### config.mk
export PLATFORM = ihp-sg13g2
export DESIGN_NAME = sort_engine
export DESIGN_NICKNAME = d
export VERILOG_FILES = /design/src/rtl/sort_engine.sv
export SDC_FILE = /design/constraint.sdc
export NUM_CORES = 1
export LEC_CHECK = 0
export ABC_AREA = 1
export BUFFER_PORTS_ARGS = -buffer_cell sg13g2_buf_4
export CELL_PAD_IN_SITES_DETAIL_PLACEMENT = 0
export CELL_PAD_IN_SITES_GLOBAL_PLACEMENT = 1
export CORE_MARGIN = 35
export CORE_UTILIZATION = 52
export DETAILED_ROUTE_END_ITERATION = 10
export PLACE_DENSITY = 0.93
export RECOVER_POWER = 25
export SETUP_SLACK_MARGIN = 0.5
export SYNTH_ARGS = -nofsm -noshare
export SYNTH_HDL_FRONTEND = slang
export SYNTH_SLANG_ARGS = --single-unit
export TNS_END_PERCENT = 30
### constraint.sdc
create_clock -name clk -period 2.3 [get_ports clk]
set_input_delay 0.115 -clock clk [delete_from_list [all_inputs] [get_ports clk]]
set_output_delay 0.115 -clock clk [all_outputs]
set_load 0.005 [all_outputs]
### src/rtl/sort_engine.sv
// In-place selection sort over a small register-file buffer.
// Host loads/reads the buffer while idle; start sorts it in place.
module sort_engine #(
  parameter int WIDTH = 8,
  parameter int DEPTH = 8,
  parameter int SIGNED = 0,
  localparam int AW = (DEPTH > 2) ? $clog2(DEPTH) : 1
) (
  input  logic             clk,
  input  logic             nrst,
  input  logic             start,
  input  logic             desc,
  input  logic             wr,
  input  logic [AW-1:0]    addr,
  input  logic [WIDTH-1:0] datain,
  output logic [WIDTH-1:0] dataout,
  output logic             ready,
  output logic             done,
  output logic [AW:0]      swaps
);

  localparam logic [AW:0] LAST = (AW+1)'(DEPTH - 1);

  typedef enum logic [2:0] {
    IDLE, OUTER, INNER, CHECK, SWAP_A, SWAP_B
  } state_t;

  state_t state;

  logic [WIDTH-1:0] mem [DEPTH];
  logic [WIDTH-1:0] rd_q;
  logic [WIDTH-1:0] m;
  logic [WIDTH-1:0] mi;
  logic [AW:0]      i;
  logic [AW:0]      j;
  logic [AW:0]      jm;
  logic [AW:0]      jn;
  logic             desc_q;

  logic             we;
  logic             rd_en;
  logic [AW-1:0]    waddr;
  logic [AW-1:0]    raddr;
  logic [WIDTH-1:0] wdata;
  logic             lt;
  logic             gt;
  logic             better;

  assign dataout = rd_q;
  assign jn = j + 1'b1;

  // Candidate in rd_q beats the current extreme m (strict, so ties keep lowest index)
  always_comb begin
    if (SIGNED != 0) begin
      lt = $signed(rd_q) < $signed(m);
      gt = $signed(rd_q) > $signed(m);
    end else begin
      lt = rd_q < m;
      gt = rd_q > m;
    end
    better = desc_q ? gt : lt;
  end

  // Single read and single write port steering: host while idle, sorter otherwise
  always_comb begin
    we    = 1'b0;
    rd_en = 1'b0;
    waddr = addr;
    wdata = datain;
    raddr = addr;
    unique case (state)
      IDLE: begin
        we    = wr & ~start;
        rd_en = ~wr & ~start;
      end
      OUTER: begin
        raddr = i[AW-1:0];
        rd_en = 1'b1;
      end
      INNER: begin
        raddr = (j == LAST) ? j[AW-1:0] : jn[AW-1:0];
        rd_en = 1'b1;
      end
      SWAP_A: begin
        we    = 1'b1;
        waddr = i[AW-1:0];
        wdata = m;
      end
      SWAP_B: begin
        we    = 1'b1;
        waddr = jm[AW-1:0];
        wdata = mi;
      end
      default: ;
    endcase
  end

  // Buffer write port; contents survive reset
  always_ff @(posedge clk) begin
    if (we) mem[waddr] <= wdata;
  end

  // Sort sequencer; rd_q holds the element at index j while in INNER
  always_ff @(posedge clk or negedge nrst) begin
    if (!nrst) begin
      state  <= IDLE;
      ready  <= 1'b1;
      done   <= 1'b0;
      swaps  <= '0;
      rd_q   <= '0;
      m      <= '0;
      mi     <= '0;
      i      <= '0;
      j      <= '0;
      jm     <= '0;
      desc_q <= 1'b0;
    end else begin
      done <= 1'b0;
      if (rd_en) rd_q <= mem[raddr];
      unique case (state)
        IDLE: begin
          if (start) begin
            desc_q <= desc;
            swaps  <= '0;
            i      <= '0;
            ready  <= 1'b0;
            state  <= OUTER;
          end
        end
        OUTER: begin
          if (i == LAST) begin
            ready <= 1'b1;
            done  <= 1'b1;
            state <= IDLE;
          end else begin
            j     <= i;
            jm    <= i;
            state <= INNER;
          end
        end
        INNER: begin
          if (j == i) begin
            m  <= rd_q;
            mi <= rd_q;
          end else if (better) begin
            m  <= rd_q;
            jm <= j;
          end
          if (j == LAST) state <= CHECK;
          else j <= jn;
        end
        CHECK: begin
          if (jm == i) begin
            i     <= i + 1'b1;
            state <= OUTER;
          end else begin
            state <= SWAP_A;
          end
        end
        SWAP_A: state <= SWAP_B;
        SWAP_B: begin
          swaps <= swaps + 1'b1;
          i     <= i + 1'b1;
          state <= OUTER;
        end
        default: state <= IDLE;
      endcase
    end
  end

endmodule

Yosys cells after proc, flatten, opt, wreduce, memory -nomap -nowiden --
Memory sizes are Yosys's and may differ from the RTL's. A register that Yosys moved wholly into a read port is not among the register bits. Cells that the tools add are included. W data, S select, Z words.
Storage, ports and cells: bits of input ports 16, memory bits (writable) 64, memories kept 1, output and inout port bits 14, flip-flop bits (word level) 38
Cells by class: muxes and demuxes 31, $lt $le $gt $ge 2, equal/unequal tests 17, $add $sub $neg 3, bitwise logic cells 4, reduce and logical (&&, ||, !) cells 18
Memories:
- mem | depth 8, width 8, rd ports 1, clocked after Yosys merged registers in 1, write ports 1, line 30 | logic [WIDTH-1:0] mem [DEPTH];
Operators by type and width (count):
- $mux W4 | 6
- $pmux W4 S2 | 3
- $pmux W3 S6 | 1
- $mux W8 | 2
- $ne A2 B2 Y1 const B | 8
- $pmux W8 S2 | 1
- $add A4 B1 Y4 const B | 3
- $mux W3 | 4
- $pmux W3 S2 | 2
- $pmux W4 S3 | 1
- $reduce_and A2 Y1 | 5
- $reduce_and A3 Y1 | 3
- $eq A4 B3 Y1 const B | 2
- $eq A4 B4 Y1 | 2
- $gt A8 B8 Y1 | 1
- $lt A8 B8 Y1 | 1
- $reduce_bool A2 Y1 | 4
- $mux W1 | 7
- $eq A3 B2 Y1 const B | 2
- $eq A3 B3 Y1 const B | 2
- $pmux W1 S2 | 3
- $reduce_and A4 Y1 | 1
- $reduce_or A2 Y1 | 2
- $eq A3 B1 Y1 const B | 1
- 6 further kinds | 8

Depth between registers and ports, before layout --
Gate-level depths: netlist of run 1.
depth after elaboration 5, mapped depth 14, depth with buffers taken out 13

Worst setup path after synthesis of run 1 --
No wires, ideal clock.
path kind register to register, start register state[2], end memory mem[7][7], cell stages (with the launch flop) 11, data required time 2.171 ns, arrival time 1.167 ns, clock period less this slack 1.296 ns, slack 1.004 ns, cell sequence dfrbpq_1 -> inv_2 -> nor2_2 -> inv_4 -> nor2_2 -> a22oi_1 -> o21ai_1 -> nor2b_2 -> nand2_2 -> buf_8 -> o21ai_1
Between the ends: longest elaborated chain between the ends 5
RTL lines:
- start: declaration | line 28 | state_t state;
- start signal: assignment | line 106 | state <= IDLE;
- start signal: assignment | line 127 | state <= OUTER;
- start signal: assignment | line 134 | state <= IDLE;
- $eq A3 B3 Y1 | line 71 | unique case (state)
- $reduce_or A2 Y1 (no line)
- $pmux W1 S2 | line 71
- $mux W1 | line 100 | if (we) mem[waddr] <= wdata;
- $mux W1 (implied by the code) | line 100
- end: declaration | line 30
Parallel ways exist; a longest one is shown, timed or not.

Final worst setup path of run 1 --
start register state[1], end register rd_q[0] (netlist: dataout[0]), read port of mem
Between the ends: longest elaborated chain between the ends 3
RTL lines:
- $eq A3 B2 Y1 or $eq A3 B1 Y1 (tied branches) | line 71
- $reduce_or A2 Y1 (no line)
- $pmux W1 S2 | line 71
- end: declaration | line 31 | logic [WIDTH-1:0] rd_q;
Parallel ways exist; a longest one is shown, timed or not. A chain may end at the register's enable or synchronous reset.

==> flow_summary.json, run 1 <==
{
  "status": "finished with violations",
  "violations": "fanout limit",
  "routed_wl_um": 20400,
  "layout-drive-gt1-share": 0.0732,
  "cts_buffers": 17,
  "critical_path_class": "register to register",
  "grt_pass1_wl_um": 32300,
  "avgSynthCellArea_um2": 14.4,
  "gp_congestion": 0.504,
  "grt_pass1_vias": 5024,
  "cp-end-kind": "register",
  "die_width_um": 213,
  "design.core.area_um2": 20000,
  "drc": 0,
  "syn_area_um2": 10600,
  "synth.area.top_cells": "dfrbpq_1, nand2_1, nand3_1",
  "fanout_violations": 1,
  "final_cell_area_um2": 12400,
  "ys_types": 30,
  "post-route-period-util": 0.730,
  "viasPerCell": 5.83,
  "io_pins": 30,
  "post-route-util": 0.619,
  "hold_viol_final": 0,
  "cts_num_sinks": 110,
  "dpl_cell_area_um2": 11500,
  "clk_pin_slew_ns": 0.03,
  "fin_cells": 874,
  "drt_iter0_drc": 263,
  "dp_hpwl_um": 16200,
  "wl_metal4_um": 681,
  "power_mw": 8.34,
  "dp_slack_ns": 0.501,
  "synth_flop_cell": "dfrbpq_1",
  "nWellTaps": 0,
  "yosys.area.top_type": "dfrbpq_1",
  "cp_data_required_time_ns": 2.48,
  "tns_ns": 0,
  "vias": 5094,
  "power_density_nw_per_um2": 674,
  "grt_remaining_overflow": 0,
  "antenna_found_initial": 0,
  "yosys.cell_count.top_type": "nand2_1",
  "hold_path.class": "primary input to register",
  "port_buffers": 29,
  "drv_cap": 0,
  "ys_seq_elements": 110,
  "fmax_ghz": 0.595,
  "grt_max_degree": 17,
  "crit_top_cell": "nand3_1",
  "synth_cells": 738,
  "fin_nets": 890,
  "slew-limit-headroom": 0.678,
  "ir_worst_vdd_v": 0.00926,
  "tightestPinTransition_ns": 0.807,
  "finalClockSkew_ns": 0.0111,
  "hold_ws_ns": 0.0906,
  "clockBufferDepth": 2,
  "cts.htree.levels": 4,
  "rsz0062_at_grt": "yes",
  "wl_metal2_um": 10900,
  "ys_warn_count": 1,
  "clkLatencyLatePin_ns": 0.30,
  "max_stage_delay_ns": 0.22,
  "clockRootBuffer": "buf_8",
  "critical_path.max_fanout": 8,
  "initial_core_util": 0.532,
  "ys_seq_area_frac": 0.506,
  "post_drt_wl_per_cell_um": 23.3,
  "cts_tree": "built",
  "slew_viol_final": 0,
  "syn_to_final_growth_pct": 16.3,
  "die_height_um": 213,
  "grt_usage": 0.0606,
  "cp.arrival_ns": 1.86,
  "critical_path.cell_chain": "inv_1 > nand3_1 > buf_1 > nand3_1 > nand2_1 > nor2_2 > buf_1 > buf_2 > nand3_1 > nand3_1 > nand3_1 > nand2_1",
  "fin_ws_ns": 0.620,
  "rows": 37,
  "diodes": 0,
  "leakagePower_nw": 540,
  "ant_nets": 0,
  "layout_min_cycle_time_ns": 1.68,
  "die-area_um2": 45400,
  "drt_first_pass_iters": 4,
  "finalSetupViolCount": 0,
  "synth_top_area_frac": 0.506,
  "dp.cells": 846,
  "crit_path_start_kind": "register",
  "wl_metal3_um": 8770,
  "top_layer": "Metal5",
  "synth.top_cells.by_count": "nand2_1, dfrbpq_1, nand3_1",
  "cpMaxStageDelayCell": "dfrbpq_1"
}
[layout make-up]
class | count | area (um^2)
clock inverter | 2 | 10.9
multi-input combinational | 523 | 4510
clock buffer | 17 | 749
sequential | 110 | 5390
tie | 64 | 464
inverter | 70 | 397
timing repair buffer | 88 | 860
fill | 1072 | 7620
[path summary, 6_finish.rpt]
check	end	start	slack, ns	depth (start not counted)
worst max-delay path	dataout[0]	state[1]	0.62	12
worst min-delay path	state[0]	start	0.09	3
worst max register to register	dataout[0]	state[1]	0.62	12
worst min register to register	mem[1][5]	mem[1][5]	0.29	2
max in group asynchronous	mi[1]	nrst	1.11	5
min in group asynchronous	done	nrst	0.43	2
[worst max-delay path, delay by kind of cell, from the launching register on]
kind	cells	cell delay, ns
and+or+nand+nor	8	0.77
buffers and inverters	4	0.58
DFF	1	0.22
[state kept, by name, indices dropped and copies added (netlist names)]
signal / flops
dataout: 8
desc_q: 1
done: 1
i: 4
j: 4
jm: 4
m: 8
mem: 64
mi: 8
ready: 1
state: 3
swaps: 4
[per-layer routing]
layer,vias to the layer above,global-route usage
Metal5,-,0
Metal4,10,0
Metal3,124,0.0944
Metal2,2281,0.154
Metal1,2679,-
[where the power goes]
part,switching (mW),internal (mW),total [mW]
clock network,0.528,1.04,1.57
registers,0.349,3.74,4.09
logic,1.63,1.05,2.68
total,2.51,5.83,8.34
[cells in the final DEF (no fill, tap or decap)]
| cell type | instances |
|---|---|
| buf_8 | 1 |
| xor2_1 | 3 |
| nand2b_1 | 36 |
| nor3_1 | 15 |
| and2_1 | 1 |
| a221oi_1 | 5 |
| nor2_2 | 8 |
| nand2_2 | 13 |
| nor2_1 | 53 |
| inv_4 | 2 |
| a21oi_1 | 42 |
| buf_1 | 55 |
| nand4_1 | 2 |
| xnor2_1 | 4 |
| nand2_1 | 180 |
| a21o_1 | 1 |
| nand3_1 | 77 |
| a22oi_1 | 7 |
| buf_16 | 16 |
| dlygate4sd2_1 | 13 |
| tiehi | 64 |
| mux2_1 | 5 |
| o21ai_1 | 55 |
| dfrbpq_1 | 110 |
| buf_4 | 14 |
| nor2b_1 | 12 |
| dlygate4sd3_1 | 2 |
| nor4_1 | 1 |
| buf_2 | 4 |
| nor3_2 | 2 |
| nor2b_2 | 1 |
| inv_2 | 3 |
| inv_1 | 67 |
[logic make-up after synthesis]
kind of cell | Yosys count | share of synthesized area
AOI/OAI and AO/OA | 110 | 0.0978
xor gates and xnor gates | 7 | 0.00954
buffers and inverters | 104 | 0.0706
DFF | 110 | 0.506
muxes | 5 | 0.00852
other | 1 | 0.000682
and+or+nand+nor | 401 | 0.307
[what timing repair did]
| item | 4_1_cts | 5_1_grt |
|---|---|---|
| setup buffers | 0 | 7 |
| endpoints found under the setup margin | 2 | 9 |
| resized for setup | 1 | 4 |
| hold buffers | 2 | 0 |
| hold endpoints to repair | 4 | 0 |
| pin swaps | 0 | 3 |
No activity file was read; power rests on OpenSTA's default activity.
==> run 2, diff against run 1 <==
--- a/config.mk
+++ b/config.mk
@@ -10,9 +10,9 @@
 export CELL_PAD_IN_SITES_DETAIL_PLACEMENT = 0
 export CELL_PAD_IN_SITES_GLOBAL_PLACEMENT = 1
 export CORE_MARGIN = 35
-export CORE_UTILIZATION = 52
+export CORE_UTILIZATION = 44
 export DETAILED_ROUTE_END_ITERATION = 10
-export PLACE_DENSITY = 0.93
+export PLACE_DENSITY = 0.84
 export RECOVER_POWER = 25
 export SETUP_SLACK_MARGIN = 0.5
 export SYNTH_ARGS = -nofsm -noshare
==> constraint.sdc (replaced) <==
create_clock -name clk -period 1.4 [get_ports clk]
set_input_delay 0.07 -clock clk [delete_from_list [all_inputs] [get_ports clk]]
set_output_delay 0.07 -clock clk [all_outputs]
set_load 0.005 [all_outputs]
==> run 2 against run 1 <==
Compared with the run above: the flow finishes with violations (fanout limit, setup timing); critical path depth is 1 lower; clock power increased by 76%; sequential power grew 64%; die area is 12% higher; sequential cell count stayed put.
==> flow_summary.json, run 2 (synthesized netlist as in run 1, its figures left out) <==
{
  "crit_top_cell": "nor2_2",
  "fin_ws_ns": -0.0362,
  "cts_num_sinks": 110,
  "seq_area_um2": 5400,
  "clockRootBuffer": "buf_8",
  "finalClockSkew_ns": 0.00483,
  "grt_max_degree": 17,
  "cts.htree.levels": 4,
  "regMostFlops": "mem",
  "gp_congestion": 0.487,
  "vias": 5444,
  "layout_min_cycle_time_ns": 1.44,
  "cp-end-kind": "register",
  "clockBufferDepth": 2,
  "io_pins": 30,
  "post_drt_wl_per_cell_um": 23.8,
  "dp.cells": 891,
  "status": "finished with violations",
  "die-area_um2": 50900,
  "ant_nets": 0,
  "fmax_ghz": 0.696,
  "hold_ws_ns": 0.0966,
  "fillers": 1271,
  "layout_commonest_cell": "nand2_1",
  "antenna_found_initial": 0,
  "clk_pin_slew_ns": 0.03,
  "nWellTaps": 0,
  "power_mw": 15.1,
  "die_width_um": 226,
  "hold_viol_final": 0,
  "port_buffers": 29,
  "initial_core_util": 0.454,
  "post-route-period-util": 1.03,
  "drt_iter0_drc": 213,
  "max_stage_delay_ns": 0.20,
  "post-route-util": 0.595,
  "dp_slack_ns": -0.0764,
  "routed_wl_um": 22800,
  "power_density_nw_per_um2": 1080,
  "multi_input_area_um2": 4760,
  "grt_pass1_vias": 5357,
  "tns_ns": -0.531,
  "leakagePower_nw": 688,
  "drv_cap": 0,
  "critical_path.cell_chain": "inv_2 > nor2_2 > inv_4 > nor2_2 > a22oi_1 > o21ai_1 > inv_1 > nor2_2 > nand2_2 > buf_8 > o21ai_1",
  "fanout_violations": 1,
  "grt_pass1_wl_um": 34600,
  "layout_common_cells": "nand2_1, dfrbpq_1, buf_1",
  "fin_nets": 962,
  "largest_reg_flops": 64,
  "hold_path.class": "primary input to register",
  "finalSetupViolCount": 30,
  "grt_remaining_overflow": 0,
  "dpl_cell_area_um2": 12100,
  "rsz0062_at_grt": "yes",
  "syn_to_final_growth_pct": 31.0,
  "tightestPinTransition_ns": 0.333,
  "grt_usage": 0.0573,
  "cts_tree": "built",
  "drc": 0,
  "diodes": 0,
  "slew_viol_final": 0,
  "die_height_um": 226,
  "layout-drive-gt1-share": 0.210,
  "cp.arrival_ns": 1.61,
  "cp_data_required_time_ns": 1.57,
  "final_cell_area_um2": 13900,
  "cts_buffers": 17,
  "violations": "fanout limit, setup timing",
  "fin_cells": 959,
  "cpMaxStageDelayCell": "dfrbpq_2",
  "viasPerCell": 5.68,
  "clkLatencyLatePin_ns": 0.30,
  "slew-limit-headroom": 0.867,
  "dp_hpwl_um": 17100,
  "rows": 40,
  "critical_path_class": "register to register",
  "design.core.area_um2": 23400,
  "drt_first_pass_iters": 4,
  "ir_worst_vdd_v": 0.0184,
  "crit_path_start_kind": "register",
  "critical_path.max_fanout": 7
}
[run 2: changes by cell type in the layout (fill, tap and decap cells not counted), sizes merged]
cell,delta
buf,+98
dlygate4sd2,-13
[run 2: final timing paths]
kind                       slack (ns)  startpoint  cells after the start   endpoint
min                               0.1       start                      4     desc_q
max                             -0.04    state[2]                     11  mem[7][1]
max in group asynchronous        0.53        nrst                      4      jm[0]
min in group asynchronous        0.44        nrst                      2       m[5]
min reg2reg                      0.29   mem[7][5]                      2  mem[7][5]
max reg2reg                     -0.04    state[2]                     11  mem[7][1]
[run 2: area by class of cell]
class / count / area share
tie: 64 / 0.0333
inverter: 70 / 0.0291
sequential: 110 / 0.387
multi-input combinational: 523 / 0.341
clock inverter: 2 / 0.000780
clock buffer: 30 / 0.0605
timing repair buffer: 160 / 0.148
[run 2: routing by layer]
metal	vias up	share of wire	track usage	wire, um
Metal5	-	0	0	0
Metal1	2837	-	-	-
Metal3	139	0.41	0.0900	9430
Metal4	0	0.038	0.000920	869
Metal2	2468	0.55	0.144	12500
[run 2: power by group]
part	switching, mW	internal [mW]
Combinational	3.05	2.55
Sequential	0.540	6.17
Clock	0.934	1.82
[run 2: what timing repair did]
action,in CTS,in global routing
hold buffers,2,0
setup buffers,20,14
endpoints found under the hold margin,2,0
pin swaps,19,51
setup endpoints to repair,106,111
gates resized for setup,59,76
[run 2: worst max-delay path, delay by kind of cell (launching register included)]
family | cells | cell delay, ns
buf+inv | 4 | 0.35
compound gates | 3 | 0.31
flops | 1 | 0.20
simple gates | 4 | 0.46
==> run 3, diff against run 2 <==
--- a/config.mk
+++ b/config.mk
@@ -5,14 +5,13 @@
 export SDC_FILE = /design/constraint.sdc
 export NUM_CORES = 1
 export LEC_CHECK = 0
-export ABC_AREA = 1
 export BUFFER_PORTS_ARGS = -buffer_cell sg13g2_buf_4
 export CELL_PAD_IN_SITES_DETAIL_PLACEMENT = 0
 export CELL_PAD_IN_SITES_GLOBAL_PLACEMENT = 1
 export CORE_MARGIN = 35
-export CORE_UTILIZATION = 44
+export CORE_UTILIZATION = 46
 export DETAILED_ROUTE_END_ITERATION = 10
-export PLACE_DENSITY = 0.84
+export PLACE_DENSITY = 0.83
 export RECOVER_POWER = 25
 export SETUP_SLACK_MARGIN = 0.5
 export SYNTH_ARGS = -nofsm -noshare
==> run 3 against run 2 <==
Compared with the run above: the flow still finishes with violations (fanout limit, setup timing); non-clock buffer count grew 14; sequential power shrank 38%; worst setup slack worse by 0.036 ns; clock power decreased by 1%; via count is 12% lower; register-to-register slack got worse by 0.04 ns; die area decreased by 0.54%; synthesized cell count down 24%; worst hold slack about the same; sequential cell count is the same; power is 53% lower; critical path type unchanged.
==> flow_summary.json, run 3 <==
{
  "power_density_nw_per_um2": 498,
  "largest_reg_flops": 64,
  "design.core.area_um2": 23400,
  "fin_ws_ns": -0.0718,
  "grt_remaining_overflow": 0,
  "fanout_violations": 1,
  "yosys.cell_count.top_type": "dfrbpq_1",
  "slew-limit-headroom": 0.895,
  "yosys.area.top_type": "dfrbpq_1",
  "cp_data_required_time_ns": 1.53,
  "port_buffers": 29,
  "routed_wl_um": 21400,
  "ant_nets": 0,
  "hold_path.class": "primary input to register",
  "clkLatencyLatePin_ns": 0.31,
  "fin_cells": 777,
  "layout_commonest_cell": "mux2_1",
  "synth.area.top_cells": "dfrbpq_1, mux2_1, buf_8",
  "cts_tree": "built",
  "drt_iter0_drc": 275,
  "synth_cells": 560,
  "layout_common_cells": "mux2_1, dfrbpq_1, buf_1",
  "grt_pass1_vias": 4920,
  "finalClockSkew_ns": 0.0176,
  "wl_metal2_um": 11500,
  "tightestPinTransition_ns": 0.262,
  "post_drt_wl_per_cell_um": 27.6,
  "die-area_um2": 50600,
  "grt_pass1_wl_um": 32700,
  "viasPerCell": 6.20,
  "initial_core_util": 0.473,
  "cp.arrival_ns": 1.60,
  "critical_path_class": "register to register",
  "synth_flop_cell": "dfrbpq_1",
  "critical_path.max_fanout": 6,
  "ys_seq_area_frac": 0.488,
  "fmax_ghz": 0.679,
  "rows": 40,
  "die_height_um": 225,
  "vias": 4816,
  "drc": 0,
  "dp.cells": 693,
  "ys_seq_elements": 110,
  "slew_viol_final": 0,
  "cp-end-kind": "register",
  "ys_warn_count": 1,
  "grt_usage": 0.0545,
  "antenna_found_initial": 0,
  "ir_worst_vdd_v": 0.00653,
  "layout-drive-gt1-share": 0.239,
  "post-route-util": 0.603,
  "top_layer": "Metal5",
  "cts_num_sinks": 110,
  "gp_congestion": 0.500,
  "post-route-period-util": 1.05,
  "fin_nets": 781,
  "drv_cap": 0,
  "grt_max_degree": 17,
  "finalSetupViolCount": 7,
  "drt_first_pass_iters": 4,
  "cts_buffers": 17,
  "clk_pin_slew_ns": 0.03,
  "clockBufferDepth": 2,
  "syn_to_final_growth_pct": 27.6,
  "rsz0062_at_grt": "yes",
  "cts.htree.levels": 4,
  "io_pins": 30,
  "nWellTaps": 0,
  "avgSynthCellArea_um2": 19.7,
  "wl_metal3_um": 8880,
  "synth_top_area_frac": 0.488,
  "diodes": 0,
  "layout_min_cycle_time_ns": 1.47,
  "violations": "fanout limit, setup timing",
  "die_width_um": 225,
  "synth.top_cells.by_count": "dfrbpq_1, mux2_1, nand2_1",
  "syn_area_um2": 11000,
  "clockRootBuffer": "buf_8",
  "ys_types": 38,
  "hold_viol_final": 0,
  "status": "finished with violations",
  "wl_metal4_um": 1030,
  "crit_path_start_kind": "register",
  "leakagePower_nw": 703,
  "hold_ws_ns": 0.0963,
  "dp_hpwl_um": 15500,
  "regMostFlops": "mem"
}
==> run 3: changes by cell type after synthesis, sizes merged, moves of 16 or more <==
| cell | change |
|---|---|
| nor2 | -44 |
| o21ai | -16 |
| inv | -49 |
| mux2 | +97 |
| buf | +17 |
| nand2b | -16 |
| nand2 | -152 |
| nand3 | -56 |
==> run 3: stage by stage <==
| step | setup WS [ns] | setup TNS (ns) | cell area (um^2) | power, mW |
|---|---|---|---|---|
| 2_1_floorplan | 0.0879 | 0 | 11600 | 4.24 |
| 3_3_place_gp | -0.0652 | -0.119 | 12000 | 4.29 |
| 3_5_place_dp | -0.0924 | -1.14 | 12000 | 4.30 |
| 4_1_cts | 0.00926 | 0 | 13500 | 7.05 |
| 5_1_grt | -0.124 | -1.29 | 14100 | 7.20 |
| 6_report | -0.0718 | -0.148 | 14100 | 7.02 |
==> run 3: path summary, 6_finish.rpt <==
check / end / cells past startpoint / from / slack (ns)
setup / recovery: dataout[1] / 8 / state[0] / -0.07
max in group asynchronous: dataout[4] / 4 / nrst / 0.50
hold reg to reg: mi[1] / 2 / mi[1] / 0.30
setup reg to reg: dataout[1] / 8 / state[0] / -0.07
min in group asynchronous: i[1] / 2 / nrst / 0.48
hold / removal: i[0] / 4 / start / 0.1
==> run 3: what timing repair did <==
item / in CTS / in global routing
endpoints found under the setup margin: 111 / 112
gates resized for setup: 38 / 80
pin swaps: 23 / 53
setup buffers: 28 / 23
hold endpoints to repair: 5 / 0
hold buffers: 2 / 0
==> run 3: worst max-delay path, cell delays in order (launching register included) <==
cell and delay (ns):
dfrbpq_2 0.23, inv_2 0.09, nor2_2 0.12, a22oi_1 0.10, o21ai_1 0.16, buf_8 0.14, mux4_1 0.23, nand2b_1 0.05
nand4_1 0.18
==> run 3: power breakdown <==
part	internal (mW)	total, mW	switching (mW)
Combinational	0.0574	0.141	0.0830
Clock	1.81	2.72	0.907
Sequential	4.16	4.16	0
==> run 3: kinds of logic (layout without fill, tap and decap cells) <==
logic type             count (synthesis)  count (layout)  share of synthesized area
flip-flops                           110             110                      0.488
buffers and inverters                 72             226                     0.0831
AND/OR/NAND/NOR                      158             158                      0.130
multiplexers                         110             110                      0.195
XOR/XNOR                              14              14                     0.0184
other                                  1              64                   0.000657
AO/OA/AOI/OAI                         95              95                     0.0846
==> run 3: layer usage <==
layer / global-route usage / vias up
Metal1: - / 2414
Metal5: 0 / -
Metal3: 0.0850 / 154
Metal2: 0.137 / 2245
Metal4: 0.000926 / 3
==> run 3: cell type report <==
type | instances | area (um^2)
Tie cell | 64 | 464
Fill cell | 1121 | 9270
Inverter | 21 | 127
Multi-Input combinational cell | 377 | 4940
Clock buffer | 29 | 836
Clock inverter | 2 | 10.9
Sequential cell | 110 | 5420
Timing Repair Buffer | 174 | 2300
